## config.mk

```make
export PLATFORM = asap7
export DESIGN_NAME = pie_cmd_framer
export DESIGN_NICKNAME = d
export VERILOG_FILES = /design/src/rtl/pie_cmd_framer.sv
export SDC_FILE = /design/constraint.sdc
export NUM_CORES = 1
export LEC_CHECK = 0
export ABC_AREA = 1
export BUFFER_PORTS_ARGS = -buffer_cell BUFx2_ASAP7_75t_R
export CAP_MARGIN = 20
export CORE_MARGIN = 1
export CORE_UTILIZATION = 59
export CORNER = BC
export DETAILED_ROUTE_END_ITERATION = 7
export PLACE_DENSITY_LB_ADDON = 0.3
export SLEW_MARGIN = 20
export SYNTH_ARGS = -nofsm -noshare
export SYNTH_HDL_FRONTEND = slang
export SYNTH_SLANG_ARGS = --single-unit
```

## constraint.sdc

```tcl
# times in ps, capacitances in fF
create_clock -name clk -period 313 [get_ports clk]
set_input_delay 46.95 -clock clk [delete_from_list [all_inputs] [get_ports clk]]
set_output_delay 46.95 -clock clk [all_outputs]
set_load 10 [all_outputs]
```

## src/rtl/pie_cmd_framer.sv

```systemverilog
`timescale 1ns/1ps
// pie_cmd_framer
// Upstream feeder for pie_encoder. Latches one reader command (payload of up
// to MAX_BITS bits, sent MSB-first). The payload is presented one bit at a
// time and advances on the encoder's in_rdy strobe. CRC-5 or CRC-16 is then
// appended. Between commands the encoder is held in reset. The block also
// drives the encoder's preamble select and a tx_active envelope.
//
// Ports
//   clk, rst_n     system clock, asynchronous active-low reset
//   cmd_start      1-cycle request, only looked at while idle
//   cmd_abort      synchronous abort, returns to idle from any state
//   cmd_bits       payload, left-justified (bit MAX_BITS-1 goes first)
//   cmd_len        payload bit count; anything above MAX_BITS is clamped
//   crc_mode       0 none, 1 CRC-5, 2 CRC-16, 3 none
//   cmd_preamble   1 full preamble (TRCAL), 0 frame-sync
//   cmd_busy       command in flight
//   cmd_done       1-cycle pulse on normal completion
//   tx_active      encoder output is a valid PIE frame
//   enc_rst        active-high reset to pie_encoder
//   enc_preamble   preamble select to pie_encoder
//   enc_bit        current head bit to pie_encoder
//   enc_rdy        pie_encoder consumes enc_bit in cycles where this is high
module pie_cmd_framer #(
    parameter int MAX_BITS = 128,
    parameter int LEN_W    = $clog2(MAX_BITS + 1)
) (
    input  logic                clk,
    input  logic                rst_n,
    input  logic                cmd_start,
    input  logic                cmd_abort,
    input  logic [MAX_BITS-1:0] cmd_bits,
    input  logic [LEN_W-1:0]    cmd_len,
    input  logic [1:0]          crc_mode,
    input  logic                cmd_preamble,
    output logic                cmd_busy,
    output logic                cmd_done,
    output logic                tx_active,
    output logic                enc_rst,
    output logic                enc_preamble,
    output logic                enc_bit,
    input  logic                enc_rdy
);

    typedef enum logic [1:0] {IDLE, PAYLOAD, CRC, DRAIN} state_t;

    localparam logic [LEN_W-1:0] MAX_LEN   = LEN_W'(MAX_BITS);
    localparam logic [LEN_W-1:0] ONE       = LEN_W'(1);
    localparam logic [4:0]       CRC5_INIT = 5'b01001;

    state_t                state_q, state_d;
    logic [MAX_BITS-1:0]   shift_q, shift_d;
    logic [LEN_W-1:0]      remain_q, remain_d;
    logic [1:0]            mode_q, mode_d;
    logic [4:0]            crc5_q, crc5_d;
    logic [15:0]           crc16_q, crc16_d;
    logic                  busy_q, busy_d;
    logic                  done_q, done_d;
    logic                  txa_q, txa_d;
    logic                  erst_q, erst_d;
    logic                  epre_q, epre_d;

    logic                  head;
    logic [4:0]            crc5_step;
    logic [15:0]           crc16_step;
    logic [LEN_W-1:0]      len_clamped;
    logic [1:0]            start_mode;

    // Places the frozen CRC at the top of the shift register so that the
    // same MSB tap feeds the encoder for payload and for CRC.
    // CRC-16 goes out complemented. CRC-5 goes out as-is.
    function automatic logic [MAX_BITS-1:0] crc_image(input logic [1:0]  m,
                                                      input logic [4:0]  c5,
                                                      input logic [15:0] c16);
        crc_image = '0;
        if (m == 2'd1)
            crc_image[MAX_BITS-1 -: 5] = c5;
        else
            crc_image[MAX_BITS-1 -: 16] = ~c16;
    endfunction

    function automatic logic [LEN_W-1:0] crc_len(input logic [1:0] m);
        crc_len = (m == 2'd1) ? LEN_W'(5) : LEN_W'(16);
    endfunction

    // enc_bit is taken straight from a flop. It is never gated by enc_rdy.
    assign head = shift_q[MAX_BITS-1];

    // Bit-serial CRC update using the bit that the encoder is consuming
    always_comb begin
        crc5_step  = {crc5_q[3:0], 1'b0}  ^ ((head ^ crc5_q[4])   ? 5'b01001 : 5'b00000);
        crc16_step = {crc16_q[14:0], 1'b0} ^ ((head ^ crc16_q[15]) ? 16'h1021 : 16'h0000);
        len_clamped = (cmd_len > MAX_LEN) ? MAX_LEN : cmd_len;
        start_mode  = (crc_mode == 2'd1 || crc_mode == 2'd2) ? crc_mode : 2'd0;
    end

    // Next-state and next-output logic. Every output is the image of a flop,
    // so this block computes next values only.
    always_comb begin
        state_d  = state_q;
        shift_d  = shift_q;
        remain_d = remain_q;
        mode_d   = mode_q;
        crc5_d   = crc5_q;
        crc16_d  = crc16_q;
        busy_d   = busy_q;
        done_d   = 1'b0;
        txa_d    = txa_q;
        erst_d   = erst_q;
        epre_d   = epre_q;

        if (cmd_abort) begin
            state_d  = IDLE;
            shift_d  = '0;
            remain_d = '0;
            busy_d   = 1'b0;
            txa_d    = 1'b0;
            erst_d   = 1'b1;
            epre_d   = 1'b0;
        end else begin
            case (state_q)
                IDLE: begin
                    if (cmd_start) begin
                        if (len_clamped == '0 && start_mode == 2'd0) begin
                            // Nothing to send. Acknowledge and stay idle.
                            done_d = 1'b1;
                        end else begin
                            busy_d  = 1'b1;
                            txa_d   = 1'b1;
                            erst_d  = 1'b0;
                            epre_d  = cmd_preamble;
                            mode_d  = start_mode;
                            crc5_d  = CRC5_INIT;
                            crc16_d = 16'hFFFF;
                            if (len_clamped != '0) begin
                                state_d  = PAYLOAD;
                                shift_d  = cmd_bits;
                                remain_d = len_clamped;
                            end else begin
                                state_d  = CRC;
                                shift_d  = crc_image(start_mode, CRC5_INIT, 16'hFFFF);
                                remain_d = crc_len(start_mode);
                            end
                        end
                    end
                end
                PAYLOAD: begin
                    if (enc_rdy) begin
                        crc5_d   = crc5_step;
                        crc16_d  = crc16_step;
                        shift_d  = {shift_q[MAX_BITS-2:0], 1'b0};
                        remain_d = remain_q - ONE;
                        if (remain_q == ONE) begin
                            if (mode_q != 2'd0) begin
                                state_d  = CRC;
                                shift_d  = crc_image(mode_q, crc5_step, crc16_step);
                                remain_d = crc_len(mode_q);
                            end else begin
                                state_d = DRAIN;
                                shift_d = '0;
                            end
                        end
                    end
                end
                CRC: begin
                    if (enc_rdy) begin
                        shift_d  = {shift_q[MAX_BITS-2:0], 1'b0};
                        remain_d = remain_q - ONE;
                        if (remain_q == ONE) begin
                            state_d = DRAIN;
                            shift_d = '0;
                        end
                    end
                end
                DRAIN: begin
                    // This strobe ends the final symbol. The encoder is put
                    // back into reset before it can start another symbol.
                    if (enc_rdy) begin
                        state_d = IDLE;
                        busy_d  = 1'b0;
                        txa_d   = 1'b0;
                        erst_d  = 1'b1;
                        epre_d  = 1'b0;
                        done_d  = 1'b1;
                    end
                end
                default: state_d = IDLE;
            endcase
        end
    end

    // State and output registers
    always_ff @(posedge clk or negedge rst_n) begin
        if (!rst_n) begin
            state_q  <= IDLE;
            shift_q  <= '0;
            remain_q <= '0;
            mode_q   <= 2'd0;
            crc5_q   <= '0;
            crc16_q  <= '0;
            busy_q   <= 1'b0;
            done_q   <= 1'b0;
            txa_q    <= 1'b0;
            erst_q   <= 1'b1;
            epre_q   <= 1'b0;
        end else begin
            state_q  <= state_d;
            shift_q  <= shift_d;
            remain_q <= remain_d;
            mode_q   <= mode_d;
            crc5_q   <= crc5_d;
            crc16_q  <= crc16_d;
            busy_q   <= busy_d;
            done_q   <= done_d;
            txa_q    <= txa_d;
            erst_q   <= erst_d;
            epre_q   <= epre_d;
        end
    end

    assign enc_bit      = head;
    assign cmd_busy     = busy_q;
    assign cmd_done     = done_q;
    assign tx_active    = txa_q;
    assign enc_rst      = erst_q;
    assign enc_preamble = epre_q;

endmodule

```

==> results of run 1 <==
power groups by stage:
stage	clock network [W]	logic [W]	registers (W)
6_report	0.000727	0.00256	0.00140
4_1_cts	0.000731	0.00254	0.00140
3_5_place_dp	0	0.00250	0.00142
3_3_place_gp	0	0.00248	0.00142
2_1_floorplan	0	0.00228	0.00140
5_1_grt	0.000757	0.00267	0.00142
cell families after synthesis:
logic type,count (synthesis),synth area share (%)
AOI/OAI and AO/OA,468,38.0
xor gates and xnor gates,8,0.841
other,1,0.0287
DFF,165,41.0
buffers and inverters,249,11.2
and+or+nand+nor,143,8.92
metrics by stage:
step	setup slack [ps]	hold slack [ps]	instances	total power, W	utilization (%)
2_1_floorplan	83.5	21.2	1198	0.00368	-
4_1_cts	54.7	0.163	1575	0.00467	72.1
5_1_grt	39.4	1.08	1578	0.00485	72.2
6_report	40.3	3.42	1578	0.00469	72.2
3_3_place_gp	52.7	38.9	1424	0.00389	66.4
3_5_place_dp	50.3	39.3	1424	0.00392	66.4
critical path: cells and delay by family (launching register included):
kind / cells / cell delay (ps)
AO/OA/AOI/OAI: 2 / 45
buffers and inverters: 2 / 40
flip-flops: 1 / 62
AND/OR/NAND/NOR: 3 / 65
state kept, by name (all words and copies together), names as in the netlist, 2 cells and up:
register and count:
shift_q 128, crc16_q 16, remain_q 8, crc5_q 5, mode_q 2, state_q 2
worst min-delay path by stage:
stage | endpoint | slack (ps) | cells after the start
after floorplan | enc_rst | 21 | 0
after global placement | crc16_q[6] | 39 | 1
after detailed placement | crc16_q[6] | 39 | 1
after CTS | cmd_done | 0.2 | 2
after global routing | shift_q[122] | 1 | 3
final | shift_q[122] | 3 | 3
placed cells by master (no fill, tap or decap), types with 13 or more instances in the layout:
master / netlist / layout
AND2x2: 21 / 21
DFFASRHQNx1: 165 / 165
INVx1: 163 / 163
TIEHIx1: 1 / 165
NAND2x1: 34 / 34
AO21x1: 21 / 21
NOR2x1: 49 / 49
BUFx2: 38 / 271
BUFx10: 0 / 16
AOI21x1: 17 / 17
BUFx3: 9 / 19
AND3x1: 13 / 13
OAI21x1: 293 / 293
BUFx6f: 21 / 18
AOI22x1: 111 / 111
routing by layer:
layer | vias to the layer above | GRT usage [%] | wire length (um)
M3 | 786 | 24.5 | 1600
M1 | 4160 | - | -
M2 | 6067 | 28.3 | 1070
M5 | 0 | 2.83 | 98
M7 | - | 0 | 0
M4 | 112 | 2.59 | 322
M6 | 0 | 0 | 0
final cells by class:
| class | count | area, um^2 | area share (%) |
|---|---|---|---|
| clock buffer | 20 | 3.91 | 2.12 |
| inverter | 170 | 7.60 | 4.12 |
| timing repair buffer | 309 | 24.8 | 13.5 |
| tap | 118 | 3.44 | 1.87 |
| tie | 165 | 7.22 | 3.91 |
| sequential | 165 | 62.5 | 33.9 |
| multi-input combinational | 619 | 72.9 | 39.6 |
| clock inverter | 12 | 1.90 | 1.03 |
==> qor.yml, run 1 <==
power_and_ir_drop:
  switching_share_pct: 47.2
  clock_power_share_pct: 15.5
  p_per_area_nw_per_um2: 25400
  p_leak_nw: 86.1
  seqPwrFrac_pct: 29.9
  pwr-share-comb_pct: 54.6
  p_sw_w: 0.00222
  peakVddDrop_mv: 11.9
  intPower_w: 0.00247
yosys:
  yosys_register_bits: 165
  async_reset_ff_share_pct: 100
  avgSynthCellArea_um2: 0.147
  ys_seq_area_share_pct: 41.0
  synth_cell_types: 35
  netlist.area_leader.share_pct: 41.0
  synth.most_common_cell: "OAI21x1"
  yosysWarnings: 1
  synth_ff_type: "DFFASRHQNx1"
  syn_inst: 1034
  synth_commonest_cells: "293 x OAI21x1, 165 x DFFASRHQNx1, 163 x INVx1"
  ys_top_cells_by_area: "DFFASRHQNx1 41%, OAI21x1 22%, AOI22x1 11%"
  syn-cell-area_um2: 152
  synth.largest_area_cell: "DFFASRHQNx1"
sta:
  hold_viol: 0
  slew_violations: 0
  rsz0062_at_grt: "false"
  setup_viol: 0
  finalCritPeriodShare_pct: 87.1
  fin_skew_ps: 5.68
  setup_tns_ps: 0
  max_clock_freq_mhz: 3670
  timing.slew.headroom_pct: 50.3
  finalCriticalPeriod_ps: 273
  worstMarginPinSlew_ps: 159
run:
  drv_cap: 0
worst_setup_path:
  r2r-end: "shift_q[56]"
  crit_top_cell: "NOR2x2"
  crit_arrival_ps: 327
  critPathLaunchType: "flip-flop"
  r2r_cells: 7
  path_cells: "NOR2x2 -> INVx3 -> NAND2x2 -> NOR2x2 -> BUFx24 -> AOI22x1 -> OAI21x1"
  r2r-start: "state_q[0]"
  ff2ff_setup_slack_ps: 40
  criticalPathCategory: "reg -> reg"
  crit_start: "state_q[0]"
  endpoint: "shift_q[56]"
  slowest_stage: "DFFASRHQNx1"
  crit_required_ps: 368
  endpoint_kind: "flip-flop"
  max_stage_delay_ps: 62
  path_max_fanout: 53
clocking:
  clock_sinks: 165
  post-cts-setup-buffers: 0
  insertion_delay_ps: 64
  clkSlewWorstSetupHoldPaths_ps: 17
  cts_root_buf: "BUFx4"
  cts_resized: 0
  cts_tree: "done"
  htree_levels: 4
  clk_path_buf_depth: 2
  numCtsBuffers: 17
  cts_hold_buffers: 119
routing:
  drt-wirelength-per-cell_um: 1.95
  wl_mm: 3.08
  drt_iter0_drc: 241
  first_pass_iters: 4
  antenna_left: 0
  drc_errors: 0
  via_per_inst: 7.05
  vias: 11125
grt:
  grt_pass1_wl_mm: 5.15
  track_usage_pct: 11.9
  grt_max_degree: 54
  overflow: 0
  grt_pass1_vias: 10712
finish:
  syn_to_final_growth_pct: 20.9
  nFillCells: 1299
  nNetsFinal: 1591
  drive_gt1_share_pct: 27.5
  final_area_um2: 184
  antenna_cells: 0
min_path:
  worstHoldStart: "cmd_bits[122]"
  hp-class: "in -> reg"
floorplanning:
  fp.dieW_um: 18.1
  num_rows: 59
  ios: 150
  start_util_pct: 59.7
  fp.coreArea_um2: 255
  dieArea_um2: 327
  die_h_um: 18.1
placement:
  port_buffers: 149
  dpl_cell_area_um2: 170
  finalWeightedCongestion: 0.545
  hpwl_mm: 2.09
run_status:
  status: "complete, no violations"
No activity file was read; power rests on OpenSTA's default activity.
==> run 2, diff against run 1 <==
--- a/config.mk
+++ b/config.mk
@@ -9,7 +9,7 @@
 export BUFFER_PORTS_ARGS = -buffer_cell BUFx2_ASAP7_75t_R
 export CAP_MARGIN = 20
 export CORE_MARGIN = 1
-export CORE_UTILIZATION = 59
+export CORE_UTILIZATION = 34
 export CORNER = BC
 export DETAILED_ROUTE_END_ITERATION = 7
 export PLACE_DENSITY_LB_ADDON = 0.3
==> run 2 against run 1 <==
  * Global-route usage is 4.0 points lower
  * Critical endpoint is now shift_q[27]
  * Sequential share of layout area decreased by 0.20 points
  * Largest cell class unchanged
  * Total power shrank 0.20%
  * Largest power group unchanged
==> qor.yml, run 2 (synthesis gave the netlist of run 1 again) <==
clocking:
  clkSlewWorstSetupHoldPaths_ps: 14  # -3 ps
  cts_root_buf: "BUFx4"
  clock_sinks: 165  # unchanged
  cts_tree: "done"
  htree_levels: 4  # unchanged
  clk_path_buf_depth: 2  # unchanged
  insertion_delay_ps: 65  # about the same
  post-cts-setup-buffers: 0  # unchanged
  numCtsBuffers: 17  # unchanged
routing:
  drc_errors: 0  # unchanged
  vias: 10989  # -1.2%
  antenna_left: 0  # unchanged
  via_per_inst: 6.75  # -4.2%
  drt_iter0_drc: 144  # -40%
  wl_mm: 3.34  # +8.5%
  first_pass_iters: 4  # unchanged
  drt-wirelength-per-cell_um: 2.06  # +5.2%
placement:
  finalWeightedCongestion: 0.535  # -1.9%
  hpwl_mm: 2.33  # +11%
  dpl.cell_count: 1472  # +3.4%
  port_buffers: 149  # unchanged
sta:
  max_clock_freq_mhz: 3250  # -11%
  finalCriticalPeriod_ps: 308  # +34.8 ps
  rsz0062_at_grt: "false"
  slew_violations: 0  # unchanged
  fin_skew_ps: 4.42  # -1.26 ps
  setup_viol: 0  # unchanged
  timing.slew.headroom_pct: 48.0  # -2.3 points
  finalCritPeriodShare_pct: 98.2  # +11 points
  hold_viol: 0  # unchanged
  setup_tns_ps: 0  # unchanged
  worstMarginPinSlew_ps: 166  # +7.25 ps
run_status:
  status: "complete, no violations"
worst_setup_path:
  slowest_stage: "DFFASRHQNx1"
  r2r-start: "state_q[0]"
  criticalPathCategory: "reg -> reg"
  r2r-end: "shift_q[27]"
  r2r_cells: 7  # unchanged
  path_max_fanout: 36  # -32%
  crit_arrival_ps: 357  # +30 ps
  crit_required_ps: 362  # -5 ps
  max_stage_delay_ps: 60  # -2 ps
  ff2ff_setup_slack_ps: 5  # -35 ps
  endpoint_kind: "flip-flop"
  path_cells: "INVx2 -> OR4x1 -> NAND3x2 -> BUFx6f -> BUFx6f -> OAI21x1 -> OAI21x1"
  crit_start: "state_q[0]"
  critPathLaunchType: "flip-flop"
floorplanning:
  die_h_um: 23.2  # +28%
  fp.coreArea_um2: 445  # +74%
  dieArea_um2: 537  # +64%
  ios: 150  # unchanged
  start_util_pct: 34.3  # -25 points
  num_rows: 78  # +32%
  fp.dieW_um: 23.2  # +28%
min_path:
  worstHoldStart: "cmd_bits[103]"
  hold_end: "shift_q[103]"
  worstHoldPathCells: 4  # +1
  hp-class: "in -> reg"
grt:
  grt_max_degree: 53  # -1.9%
  overflow: 0  # unchanged
  grt_pass1_vias: 10830  # +1.1%
  grt_pass1_wl_mm: 5.50  # +6.8%
  track_usage_pct: 7.93  # -4.0 points
finish:
  top_register: "shift_q"
  largest_registers: "shift_q x128, crc16_q x16, remain_q x8"
  fin_cells: 1627  # +3.1%
  final_common_cell: "OAI21x1"
  nNetsFinal: 1602  # +0.69%
  nFillCells: 2261  # +74%
  final_cell_mix: "293 x OAI21x1, 272 x BUFx2, 165 x DFFASRHQNx1, 165 x TIEHIx1, 163 x INVx1"
  syn_to_final_growth_pct: 21.6
  antenna_cells: 0  # unchanged
  drive_gt1_share_pct: 28.1  # +0.54 points
  largest_reg_flops: 128  # unchanged
power_and_ir_drop:
  p_leak_nw: 86.3  # +0.26%
  peakVddDrop_mv: 7.34  # -38%
  p_per_area_nw_per_um2: 25200  # -0.78%
run:
  drv_cap: 0  # unchanged
run 2: cell count changes in the layout (fill, tap and decap cells not counted), sizes merged:
cell     change
BUF         +13
CKINVDC      -3
INV          +1
run 2: area by class of cell:
class                      instances  area, um^2  share of cell area [%]
timing repair buffer             320        25.6                    13.8
inverter                         170        7.60                    4.10
tap                              156        4.55                    2.45
sequential                       165        62.5                    33.7
multi-input combinational        619        72.9                    39.3
clock buffer                      22        4.20                    2.26
clock inverter                    10       0.860                   0.464
tie                              165        7.22                    3.89
run 2: how the worst max path moves through the flow:
stage | endpoint | slack, ps | depth (start not counted)
after floorplan | shift_q[100] | 84 | 8
after global placement | shift_q[41] | 52 | 8
after detailed placement | shift_q[2] | 45 | 7
after CTS | shift_q[2] | 42 | 7
after global routing | shift_q[27] | 19 | 7
final | shift_q[27] | 5 | 7
run 2: critical path, delay by kind of cell (launching register included):
kind            cells  cell delay, ps
flops               1              60
simple gates        2              55
compound gates      2              21
buf+inv             3              86
run 2: stage by stage:
stage | setup WS, ps | area, um^2 | hold WS, ps | util (%) | total power (W)
CTS | 42.2 | 185 | 0.0239 | 41.7 | 0.00471
floorplan | 83.5 | 160 | 21.2 | - | 0.00368
global placement | 52.4 | 171 | 38.7 | 38.6 | 0.00395
detailed placement | 45.2 | 171 | 39.3 | 38.6 | 0.00396
global route | 19.2 | 185 | 0.151 | 41.7 | 0.00488
finish | 5.49 | 185 | 5.20 | 41.7 | 0.00468
run 2: where the power goes:
group / total, W / switching, W / internal, W
Combinational: 0.00256 / 0.00170 / 0.000863
Clock: 0.000716 / 0.000327 / 0.000389
Sequential: 0.00140 / 0.000169 / 0.00123
run 2: what timing repair did:
item	in CTS	in global routing
endpoints found under the hold margin	122	1
endpoints found under the setup margin	0	0
hold buffers	122	1
gates resized for setup	0	0
run 2: routing by layer:
layer | GRT usage [%] | vias up | wire, um
M7 | 0 | - | 0
M1 | - | 4182 | -
M3 | 15.6 | 478 | 1640
M5 | 2.16 | 3 | 99
M4 | 1.79 | 94 | 230
M2 | 19.3 | 6230 | 1370
M6 | 0 | 2 | 5
